==> src/rtl/forwarding_pkg.sv <==
// Operand-class encoding shared by the forwarding and hazard units.
package forwarding_pkg;

    typedef enum logic [1:0] {
        NoForward,
        ForwardExecute,
        ForwardDecode
    } forwarding_type_t;

endpackage

==> src/rtl/hazard_unit.sv <==
// Pipeline hazard controller: load-use stalls, data-memory wait FSM with timeout,
// control-redirect flushes (deferred across a memory wait) and a stall counter.
module hazard_unit
    import forwarding_pkg::*;
#(
    parameter int unsigned N       = 5,
    parameter int unsigned TIMEOUT = 255,
    parameter int unsigned CNT_W   = 32
) (
    input  logic                   clock,
    input  logic                   reset,
    input  forwarding_type_t       forwarding_type_id,
    input  forwarding_type_t       forwarding_type_ex,
    input  logic [N-1:0]           rs1_id,
    input  logic [N-1:0]           rs2_id,
    input  logic [N-1:0]           rd_ex,
    input  logic [N-1:0]           rd_mem,
    input  logic                   reg_we_ex,
    input  logic                   reg_we_mem,
    input  logic                   mem_rd_ex,
    input  logic                   mem_rd_mem,
    input  logic                   mem_req_mem,
    input  logic                   mem_ack,
    input  logic                   flush_req_ex,
    output logic                   stall_if,
    output logic                   stall_id,
    output logic                   stall_ex,
    output logic                   stall_mem,
    output logic                   flush_if,
    output logic                   flush_id,
    output logic                   bubble_ex,
    output logic                   bubble_wb,
    output logic                   mem_fault,
    output logic [CNT_W-1:0]       stall_count
);

    localparam logic [7:0] TimeoutCnt = 8'(TIMEOUT);

    typedef enum logic [1:0] {StIdle, StMemWait, StDrain} state_t;

    state_t             state_q, state_d;
    logic [7:0]         wait_cnt_q, wait_cnt_d;
    logic               pending_flush_q, pending_flush_d;
    logic [CNT_W-1:0]   stall_count_q, stall_count_d;

    logic lu, lu_a, lu_b, ms, timeout_hit, leave_wait;

    // EX-stage class is carried for symmetry with the forwarding unit only.
    logic unused_fwd_ex;
    assign unused_fwd_ex = ^forwarding_type_ex;

    function automatic logic reg_match(input logic [N-1:0] rd, input logic [N-1:0] rs);
        return (rd != '0) && (rd == rs);
    endfunction

    assign lu_a = mem_rd_ex && reg_we_ex && forwarding_type_id != NoForward &&
                  (reg_match(rd_ex, rs1_id) || reg_match(rd_ex, rs2_id));
    // Branch operands are needed in ID, so a load still in MEM cannot be forwarded yet.
    assign lu_b = forwarding_type_id == ForwardDecode && mem_rd_mem && reg_we_mem &&
                  (reg_match(rd_mem, rs1_id) || reg_match(rd_mem, rs2_id));
    assign lu   = lu_a || lu_b;

    assign ms          = mem_req_mem && !mem_ack && state_q != StDrain;
    assign timeout_hit = wait_cnt_q == TimeoutCnt;
    assign leave_wait  = mem_ack || timeout_hit;

    always_ff @(posedge clock or negedge reset) begin
        if (!reset) begin
            state_q         <= StIdle;
            wait_cnt_q      <= '0;
            pending_flush_q <= 1'b0;
            stall_count_q   <= '0;
        end else begin
            state_q         <= state_d;
            wait_cnt_q      <= wait_cnt_d;
            pending_flush_q <= pending_flush_d;
            stall_count_q   <= stall_count_d;
        end
    end

    always_comb begin
        state_d         = state_q;
        wait_cnt_d      = wait_cnt_q;
        pending_flush_d = pending_flush_q;
        case (state_q)
            StIdle: begin
                if (ms) begin
                    state_d    = StMemWait;
                    wait_cnt_d = 8'd1;
                end
            end
            StMemWait: begin
                pending_flush_d = pending_flush_q || flush_req_ex;
                if (leave_wait) begin
                    state_d    = (pending_flush_q || flush_req_ex) ? StDrain : StIdle;
                    wait_cnt_d = '0;
                end else begin
                    wait_cnt_d = wait_cnt_q + 8'd1;
                end
            end
            StDrain: begin
                pending_flush_d = 1'b0;
                state_d         = StIdle;
            end
            default: state_d = StIdle;
        endcase
    end

    always_comb begin
        stall_if  = 1'b0;
        stall_id  = 1'b0;
        stall_ex  = 1'b0;
        stall_mem = 1'b0;
        flush_if  = 1'b0;
        flush_id  = 1'b0;
        bubble_ex = 1'b0;
        bubble_wb = 1'b0;
        mem_fault = 1'b0;
        if (reset) begin
            case (state_q)
                StIdle: begin
                    if (ms) begin
                        {stall_if, stall_id, stall_ex, stall_mem, bubble_wb} = '1;
                    end else if (flush_req_ex) begin
                        {flush_if, flush_id, bubble_ex} = '1;
                    end else if (lu) begin
                        {stall_if, stall_id, bubble_ex} = '1;
                    end
                end
                StMemWait: begin
                    if (mem_ack) begin
                        // Stalls release in the ack cycle; nothing else issued here.
                    end else if (timeout_hit) begin
                        {stall_if, stall_id, stall_ex} = '1;
                        {bubble_wb, mem_fault}         = '1;
                    end else begin
                        {stall_if, stall_id, stall_ex, stall_mem, bubble_wb} = '1;
                    end
                end
                StDrain: begin
                    {flush_if, flush_id, bubble_ex} = '1;
                end
                default: ;
            endcase
        end
    end

    always_comb begin
        stall_count_d = stall_count_q;
        if (stall_if && stall_count_q != '1) begin
            stall_count_d = stall_count_q + 1'b1;
        end
    end

    assign stall_count = stall_count_q;

endmodule

==> config.mk <==
export PLATFORM = ihp-sg13g2
export DESIGN_NAME = hazard_unit
export DESIGN_NICKNAME = d
export VERILOG_FILES = /design/src/rtl/forwarding_pkg.sv /design/src/rtl/hazard_unit.sv
export SDC_FILE = /design/constraint.sdc
export NUM_CORES = 1
export LEC_CHECK = 0
export BUFFER_PORTS_ARGS = -buffer_cell sg13g2_buf_2
export CORE_ASPECT_RATIO = 1.2
export CORE_UTILIZATION = 54
export DETAILED_ROUTE_END_ITERATION = 6
export PLACE_DENSITY = 0.85
export SETUP_SLACK_MARGIN = 0.2
export SYNTH_ARGS = -nofsm -noshare
export SYNTH_HDL_FRONTEND = slang
export SYNTH_SLANG_ARGS = --single-unit
==> constraint.sdc <==
create_clock -name clock -period 1.6 [get_ports clock]
set_input_delay 0.32 -clock clock [delete_from_list [all_inputs] [get_ports clock]]
set_output_delay 0.32 -clock clock [all_outputs]
set_load 0.01 [all_outputs]
==> results of run 1 <==
==> cell usage in the layout (no fill, tap or decap), types with 13 or more instances in the layout <==
| master | netlist | routed |
|---|---|---|
| buf_2 | 3 | 74 |
| dfrbpq_1 | 43 | 36 |
| buf_1 | 5 | 29 |
| xnor2_1 | 25 | 25 |
| nand4_1 | 23 | 23 |
| xor2_1 | 21 | 21 |
| nor2_1 | 20 | 20 |
| nand2_1 | 17 | 16 |
| a21oi_1 | 16 | 14 |
| nand3_1 | 13 | 13 |
==> stage by stage <==
stage	hold WS [ps]	power, mW	setup WS [ps]	util [%]	instances
global route	297.8	2.699	1.327	70.56	388
floorplan	269.5	1.924	177.7	-	273
finish	295.7	2.588	22.57	70.56	388
global placement	280.9	2.079	20.80	64.01	353
detailed placement	283.8	2.102	0.9123	64.01	353
CTS	296.3	2.578	90.04	69.10	383
==> sequential cells by signal (all words and copies together), names as in the netlist <==
| register | cells |
|---|---|
| stall_count | 32 |
| wait_cnt_q | 8 |
| state_q | 2 |
| pending_flush_q | 1 |
==> metal layers <==
metal	routed length, um	global-route usage (%)	vias up
Metal1	-	-	1218
Metal5	1	0	-
Metal4	515	0.3288	2
Metal3	3871	11.60	100
Metal2	5544	24.10	1088
==> worst register-to-register path, stage by stage, from the launching register on <==
cell and delay [ps]:
dfrbpq_1 220, nand2b_2 130, nand2b_1 100, or4_1 230, nand3_1 70, buf_2 100
buf_2 110, buf_8 100, nand4_1 150, xnor2_1 140
==> power by group through the flow <==
stage / Clock, mW / Sequential (mW) / Combinational, mW
6_report: 0.459 / 1.67 / 0.455
3_3_place_gp: 0 / 1.69 / 0.388
5_1_grt: 0.518 / 1.68 / 0.500
4_1_cts: 0.465 / 1.67 / 0.443
2_1_floorplan: 0 / 1.72 / 0.208
3_5_place_dp: 0 / 1.70 / 0.406
==> cell usage after synthesis, types with 2 or more instances <==
library cell	instances	area (sq um)
nand4_1	23	250.4
xor2_1	21	304.8
nor3_2	2	32.66
mux2_1	2	36.29
a21o_1	4	50.80
nor2b_1	3	27.22
nand2b_1	7	63.50
buf_2	3	27.22
and3_1	5	63.50
nor4_1	3	32.66
nor2_1	20	145.2
a21oi_1	16	145.2
and2_1	10	90.72
o21ai_1	12	108.9
xnor2_1	25	362.9
nand3_1	13	117.9
dfrbpq_1	43	2107
buf_8	2	47.17
inv_1	8	43.55
a221oi_1	2	29.03
or2_1	4	36.29
nor3_1	9	81.65
buf_1	5	36.29
and4_1	5	72.58
a22oi_1	3	32.55
nand2_1	17	123.4
==> kinds of logic (layout without fill, tap and decap cells) <==
family / after synthesis / count (layout) / synth area share (%)
xor+xnor: 46 / 46 / 14.55
mux: 2 / 2 / 0.7908
compound gates: 37 / 37 / 7.985
simple gates: 125 / 125 / 26.10
buf+inv: 20 / 135 / 4.666
flops: 43 / 43 / 45.91
==> worst max-delay path by stage <==
stage | end | slack (ps) | depth (start not counted)
after global placement | stall_count[18] | 20 | 10
after global routing | stall_id | 1 | 8
final | stall_if | 20 | 8
after detailed placement | stall_count[18] | 0.9 | 10
after floorplan | stall_if | 180 | 8
after CTS | stall_mem | 90 | 8
==> cell type report <==
cell class	instances	share of cell area (%)
timing repair buffer	113	19.89
clock buffer	9	2.256
clock inverter	5	0.4699
sequential	43	36.59
multi-input combinational	210	40.01
inverter	8	0.7832
==> repair_timing <==
| action | CTS | global route |
|---|---|---|
| hold buffers | 0 | 0 |
| gates resized for setup | 19 | 12 |
| setup endpoints to repair | 21 | 38 |
| cloned | 0 | 0 |
| setup buffers | 16 | 5 |
| pin swaps | 8 | 10 |
==> flow_summary.json, run 1 <==
{
  "n_tap_cell": 0,
  "rrSetupSlack_ps": 130,
  "nets": 418,
  "switching_share_pct": 20.93,
  "final_layout_size_suffix_gt1_share_pct": 29.90,
  "pwr-share-seq_pct": 64.7,
  "ir_worst_vdd_v": 0.003925,
  "grt_usage_pct": 8.575,
  "cpPeakStageDelay_ps": 250,
  "synthFlopType": "dfrbpq_1",
  "gr-total-overflow": 0,
  "start_kind": "input port",
  "die_h_um": 136.0,
  "via_per_inst": 6.206,
  "fin_setup_tns_ps": 0,
  "drv_cap": 0,
  "gp_congestion": 0.6073,
  "multi_input_area_sq_um": 2317,
  "dieArea_sq_um": 16200,
  "crit_path_end_kind": "output pin",
  "fillerInstances": 376,
  "clk_latency_ps": 230,
  "synth_seq_cells": 43,
  "core_area_sq_um": 8208,
  "syn_to_final_growth_pct": 26.22,
  "p_int_mw": 2.046,
  "grt_pass1_wl_mm": 15.34,
  "diodes": 0,
  "slew_headroom_pct": 90.46,
  "start_util_pct": 55.90,
  "period_share_pct": 98.59,
  "worstPathMaxFanout": 3,
  "cts_sinks": 43,
  "crit_top_cell": "buf_2",
  "cp_top_family": "simple AND/OR/NAND/NOR gates",
  "crit_path_top_delay_cell": "nor4_1",
  "reg2regPathDepth": 9,
  "r2r_start": "state_q[0]",
  "grt_max_degree": 9,
  "dp_hpwl_mm": 7.166,
  "critical_path_required_ps": 1280,
  "ys_warn_count": 1,
  "syn_nets": 306,
  "design_area_sq_um": 5792,
  "fmax_mhz": 633.9,
  "path_class": "in2out",
  "die_x_um": 119.2,
  "whs_path_depth": 1,
  "synth_area_per_cell_sq_um": 16.81,
  "hold_path.class": "reg2reg",
  "setup.worst_path.start": "rd_ex[4]",
  "cts_tree": "built",
  "htreeDepth": 3,
  "antenna_left": 0,
  "tightest_slew_ps": 239.1,
  "hold_end": "stall_count[6]",
  "hold_violations": 0,
  "finalSetupViolations": 0,
  "reg2reg_to": "stall_count[22]",
  "p_leak_nw": 191.9,
  "powerDensity_nw_per_um2": 446.8,
  "status": "completed",
  "clockPowerShare_pct": 17.7,
  "period_needed_ps": 1577,
  "fanout_violations": 0,
  "clk_pin_slew_worst_paths_ps": 40,
  "regArea_sq_um": 2119,
  "grt_pass1_vias": 2377,
  "cp_cell_sequence": "buf_2, nor4_1, nand2b_1, nand4_1, or4_1, nand3_1, buf_2, buf_2",
  "ctsLongestPathBuffers": 2,
  "route.detailed.drc": 0,
  "antenna_found_initial": 0,
  "p_sw_mw": 0.5415,
  "syn_area_sq_um": 4589,
  "worstHoldStart": "stall_count[6]",
  "num_rows": 26,
  "ys_types": 32,
  "syn_inst": 273,
  "drt_pass1_iterations": 4,
  "fin_worst_skew_ps": 5.542,
  "wirelength_mm": 9.932,
  "port_buffers": 71,
  "drv_slew": 0,
  "cts_made_buffers": 9,
  "clock-root-buffer": "buf_4",
  "dpl-instance-area_sq_um": 5255,
  "seq_area_frac_synth_pct": 45.91,
  "crit_buf_inv": 3,
  "vias": 2408,
  "pin_count": 74,
  "power.share.combinational_pct": 17.6,
  "wl_per_cell_um": 25.60,
  "cp.arrival_ps": 1260,
  "drt_iter0_drc": 235,
  "rsz0062_at_grt": "yes"
}
No activity file was read; power rests on OpenSTA's default activity.
==> run 2: changes to the inputs <==
RECOVER_POWER = 100   (was unset)
==> flow_summary.json, run 2 (synthesized netlist as in run 1, its figures left out) <==
{
  "hold_buffers": 0,
  "grt_usage_pct": 8.575,
  "final_layout_size_suffix_gt1_share_pct": 17.27,
  "gp_congestion": 0.6073,
  "core_area_sq_um": 8208,
  "grt_pass1_wl_mm": 15.34,
  "drv_slew": 0,
  "die_x_um": 119.2,
  "wirelength_mm": 9.880,
  "largest_reg_flops": 32,
  "via_per_inst": 6.098,
  "finalSetupViolations": 0,
  "gr-total-overflow": 0,
  "syn_to_final_growth_pct": 23.57,
  "cts_sinks": 43,
  "grt_pass1_vias": 2377,
  "htreeDepth": 3,
  "design_area_sq_um": 5670,
  "grt_util_metal3_pct": 11.60,
  "rrSetupSlack_ps": 90,
  "route.detailed.drc": 0,
  "n_tap_cell": 0,
  "reg2regPathDepth": 9,
  "period_share_pct": 97.61,
  "metal4_usage_pct": 0.3288,
  "worstPathMaxFanout": 3,
  "dp_hpwl_mm": 7.166,
  "start_kind": "input port",
  "path_class": "in2out",
  "fmax_mhz": 640.3,
  "hold_end": "stall_count[6]",
  "ir_worst_vdd_v": 0.003717,
  "vias": 2366,
  "drt_iter0_drc": 283,
  "cp.arrival_ps": 1240,
  "drt_pass1_iterations": 4,
  "dieArea_sq_um": 16200,
  "diodes": 0,
  "fin_setup_tns_ps": 0,
  "worstHoldStart": "stall_count[6]",
  "antenna_found_initial": 0,
  "fanout_violations": 0,
  "antenna_left": 0,
  "cts_made_buffers": 9,
  "grt_most_used_layer": "Metal2",
  "fin_worst_skew_ps": 6.024,
  "slew_headroom_pct": 90.52,
  "die_h_um": 136.0,
  "ctsLongestPathBuffers": 2,
  "setup_slack_ps": 38.28,
  "nets": 418,
  "tightest_slew_ps": 237.6,
  "rsz0062_at_grt": "yes",
  "p_total_mw": 2.566,
  "clk_latency_ps": 230,
  "clock-root-buffer": "buf_4",
  "whs_path_depth": 1,
  "p_leak_nw": 192.6,
  "dpl-instance-area_sq_um": 5255,
  "reg2reg_to": "stall_count[22]",
  "status": "completed",
  "layout_common_cells": "buf_1, dfrbpq_1, buf_2",
  "crit_path_end_kind": "output pin",
  "critical_path_required_ps": 1280,
  "layout_commonest_cell": "buf_1",
  "powerDensity_nw_per_um2": 452.5,
  "pin_count": 74,
  "clk_pin_slew_worst_paths_ps": 40,
  "period_needed_ps": 1562,
  "start_util_pct": 55.90,
  "num_rows": 26,
  "cts_tree": "built",
  "port_buffers": 71,
  "grt_max_degree": 9,
  "wl_per_cell_um": 25.46,
  "dpl_worst_slack_ps": 0.9123,
  "metal2_usage_pct": 24.10,
  "drv_cap": 0,
  "hold_path.class": "reg2reg",
  "hold_violations": 0,
  "r2r_start": "state_q[0]"
}
[run 2: cell count changes in the layout (fill, tap and decap cells not counted), moves of 4 or more]
cell      previous run  this run
dfrbpq_2             7         3
buf_1               29        70
dfrbpq_1            36        40
buf_2               74        35
[run 2: cell type report]
cell class	instances	area, sq um
Timing Repair Buffer	113	1058
Sequential cell	43	2112
Inverter	8	45.36
Clock inverter	5	27.22
Fill cell	396	2538
Clock buffer	9	130.6
Multi-Input combinational cell	210	2297
[run 2: power by group]
group	total (mW)	internal (mW)	switching, mW
Clock	0.459	0.216	0.243
Combinational	0.434	0.198	0.237
Sequential	1.67	1.61	0.0596
[run 2: metal layers]
metal,vias to the layer above,wire (um)
Metal1,1215,-
Metal2,1062,5545
Metal3,87,3816
Metal4,2,517
Metal5,-,0
[run 2: what timing repair did]
action | 4_1_cts | 5_1_grt
setup buffers | 16 | 5
endpoints found under the setup margin | 21 | 38
pin swaps | 8 | 10
gates resized for setup | 19 | 12
[run 2: stage by stage]
step	hold slack (ps)	instances	utilization (%)
4_1_cts	296.3	383	69.10
6_report	295.1	388	69.08
5_1_grt	297.8	388	69.08
3_3_place_gp	280.9	353	64.01
2_1_floorplan	269.5	273	-
3_5_place_dp	283.8	353	64.01
[run 2: critical path: stages]
cell and delay, ps:
buf_2 80, nor4_1 250, nand2b_1 100, nand4_1 80
or4_1 100, nand3_1 110, buf_2 110, buf_1 90
[run 2: worst max path at each step]
stage | start | end | cells past startpoint
6_report | rd_ex[4] | stall_if | 8
5_1_grt | state_q[0] | stall_count[22] | 9
4_1_cts | wait_cnt_q[3] | stall_mem | 8
3_5_place_dp | rd_ex[0] | stall_count[18] | 10
3_3_place_gp | rd_ex[0] | stall_count[18] | 10
2_1_floorplan | rd_ex[0] | stall_if | 8
==> run 3: changes to the inputs <==
CELL_PAD_IN_SITES_DETAIL_PLACEMENT = 2   (was unset)
CELL_PAD_IN_SITES_GLOBAL_PLACEMENT = 2   (was unset)
CORE_UTILIZATION = 35   (was 54)
==> flow_summary.json, run 3 (synthesized netlist as in run 1, its figures left out) <==
{
  "period_needed_ps": 1719,
  "dpl-instance-area_sq_um": 5342,
  "final_layout_size_suffix_gt1_share_pct": 26.82,
  "violations": "setup timing",
  "hold_buffers": 0,
  "rsz0062_at_grt": "yes",
  "p_sw_mw": 0.6453,
  "pin_count": 74,
  "metal4_length_um": 657,
  "cp_top_family": "compound AO/OA/AOI/OAI gates",
  "clock-root-buffer": "buf_4",
  "crit_path_end_kind": "output pin",
  "hold_path.class": "reg2reg",
  "cpPeakStageDelay_ps": 150,
  "drt_iter0_drc": 136,
  "core_area_sq_um": 12600,
  "drv_slew": 0,
  "p_total_mw": 2.802,
  "crit_buf_inv": 3,
  "cts_sinks": 43,
  "n_tap_cell": 0,
  "powerDensity_nw_per_um2": 420.7,
  "power.share.combinational_pct": 23.0,
  "setup_slack_ps": -119.2,
  "vias": 2682,
  "critical_path_required_ps": 1280,
  "cp.arrival_ps": 1400,
  "largest_reg_flops": 32,
  "path_class": "in2out",
  "rrSetupSlack_ps": -20,
  "fanout_violations": 0,
  "whs_ps": 294.4,
  "ir_worst_vdd_v": 0.004377,
  "nets": 455,
  "period_share_pct": 107.4,
  "die_h_um": 160.4,
  "design_area_sq_um": 6661,
  "switching_share_pct": 23.03,
  "num_rows": 32,
  "layout_common_cells": "buf_1, dfrbpq_1, buf_2",
  "start_util_pct": 36.42,
  "ctsLongestPathBuffers": 2,
  "post-route-util_pct": 52.87,
  "dp_hpwl_mm": 8.450,
  "drv_cap": 0,
  "via_per_inst": 6.311,
  "worstPathMaxFanout": 2,
  "gr-total-overflow": 0,
  "cts_made_buffers": 9,
  "slew_headroom_pct": 89.15,
  "crit_path_top_delay_cell": "o21ai_1",
  "wl_per_cell_um": 34.70,
  "tightest_slew_ps": 272.1,
  "p_int_mw": 2.156,
  "fin_cells": 425,
  "grt_usage_pct": 7.905,
  "die_x_um": 139.5,
  "cp_cell_sequence": "buf_2, xor2_1, nor2_1, a22oi_1, buf_1, nand2b_1, o21ai_1, o21ai_1, a21oi_1, buf_2",
  "gp_congestion": 0.5731,
  "clockPowerShare_pct": 17.3,
  "pwr-share-seq_pct": 59.7,
  "finalSetupViolations": 22,
  "wirelength_mm": 14.75,
  "route.detailed.drc": 0,
  "status": "finished with violations",
  "hold_violations": 0,
  "cts_tree": "built",
  "drt-metal2-wl_mm": 8.663,
  "diodes": 0,
  "antenna_left": 0,
  "fmax_mhz": 581.7,
  "drt_pass1_iterations": 4,
  "metal3_length_mm": 5.427,
  "dieArea_sq_um": 22380,
  "grt_pass1_wl_mm": 19.66,
  "p_leak_nw": 417.2,
  "grt_pass1_vias": 2679,
  "grt_max_degree": 9,
  "syn_to_final_growth_pct": 45.16,
  "layout_commonest_cell": "buf_1",
  "clk_pin_slew_worst_paths_ps": 50,
  "port_buffers": 71,
  "fin_worst_skew_ps": 15.49,
  "start_kind": "input port",
  "antenna_found_initial": 0,
  "clk_latency_ps": 240,
  "placedCellCount": 361,
  "htreeDepth": 3
}
run 3: cell types whose count changed in the layout (fill, tap and decap cells not counted), sizes merged:
cell / before / now
buf: 122 / 159
run 3: final timing paths:
check | start | depth (start not counted) | end
hold / removal | stall_count[6] | 1 | stall_count[6]
setup reg to reg | state_q[0] | 15 | stall_count[28]
hold reg to reg | stall_count[6] | 1 | stall_count[6]
min in group asynchronous | reset | 2 | state_q[1]
max in group asynchronous | reset | 5 | stall_count[10]
setup / recovery | rs2_id[1] | 10 | bubble_ex
run 3: layout make-up:
cell class / instances / area (sq um)
fillers: 786 / 5939
inverters: 8 / 48.99
multi-input cells: 210 / 2397
flip-flops and latches: 43 / 2114
clock buffers: 9 / 130.6
repair buffers: 150 / 1943
clock inverters: 5 / 27.22
run 3: per-stage QoR:
step,setup WS [ps],setup TNS (ps)
2_1_floorplan,177.7,0
6_report,-119.2,-899.7
5_1_grt,-210.6,-4438
4_1_cts,47.64,0
3_3_place_gp,-9.712,-19.55
3_5_place_dp,-70.98,-305.3
run 3: repair_timing:
| action | CTS | global route |
|---|---|---|
| endpoints found under the setup margin | 26 | 41 |
| gates resized for setup | 41 | 54 |
| setup buffers | 32 | 18 |
| hold endpoints to repair | 0 | 0 |
| pin swaps | 24 | 33 |
run 3: routing by layer:
metal | up-vias | global-route usage (%) | share of wire (%)
Metal2 | 1310 | 22.19 | 59
Metal4 | 0 | 0.5145 | 4.5
Metal1 | 1298 | - | -
Metal3 | 74 | 10.40 | 37
Metal5 | - | 0 | 0
run 3: power groups by stage:
stage	clock network [mW]	logic, mW	registers (mW)
after CTS	0.486	0.511	1.67
final	0.484	0.644	1.67
after floorplan	0	0.208	1.72
after detailed placement	0	0.437	1.69
after global routing	0.534	0.693	1.69
after global placement	0	0.418	1.69
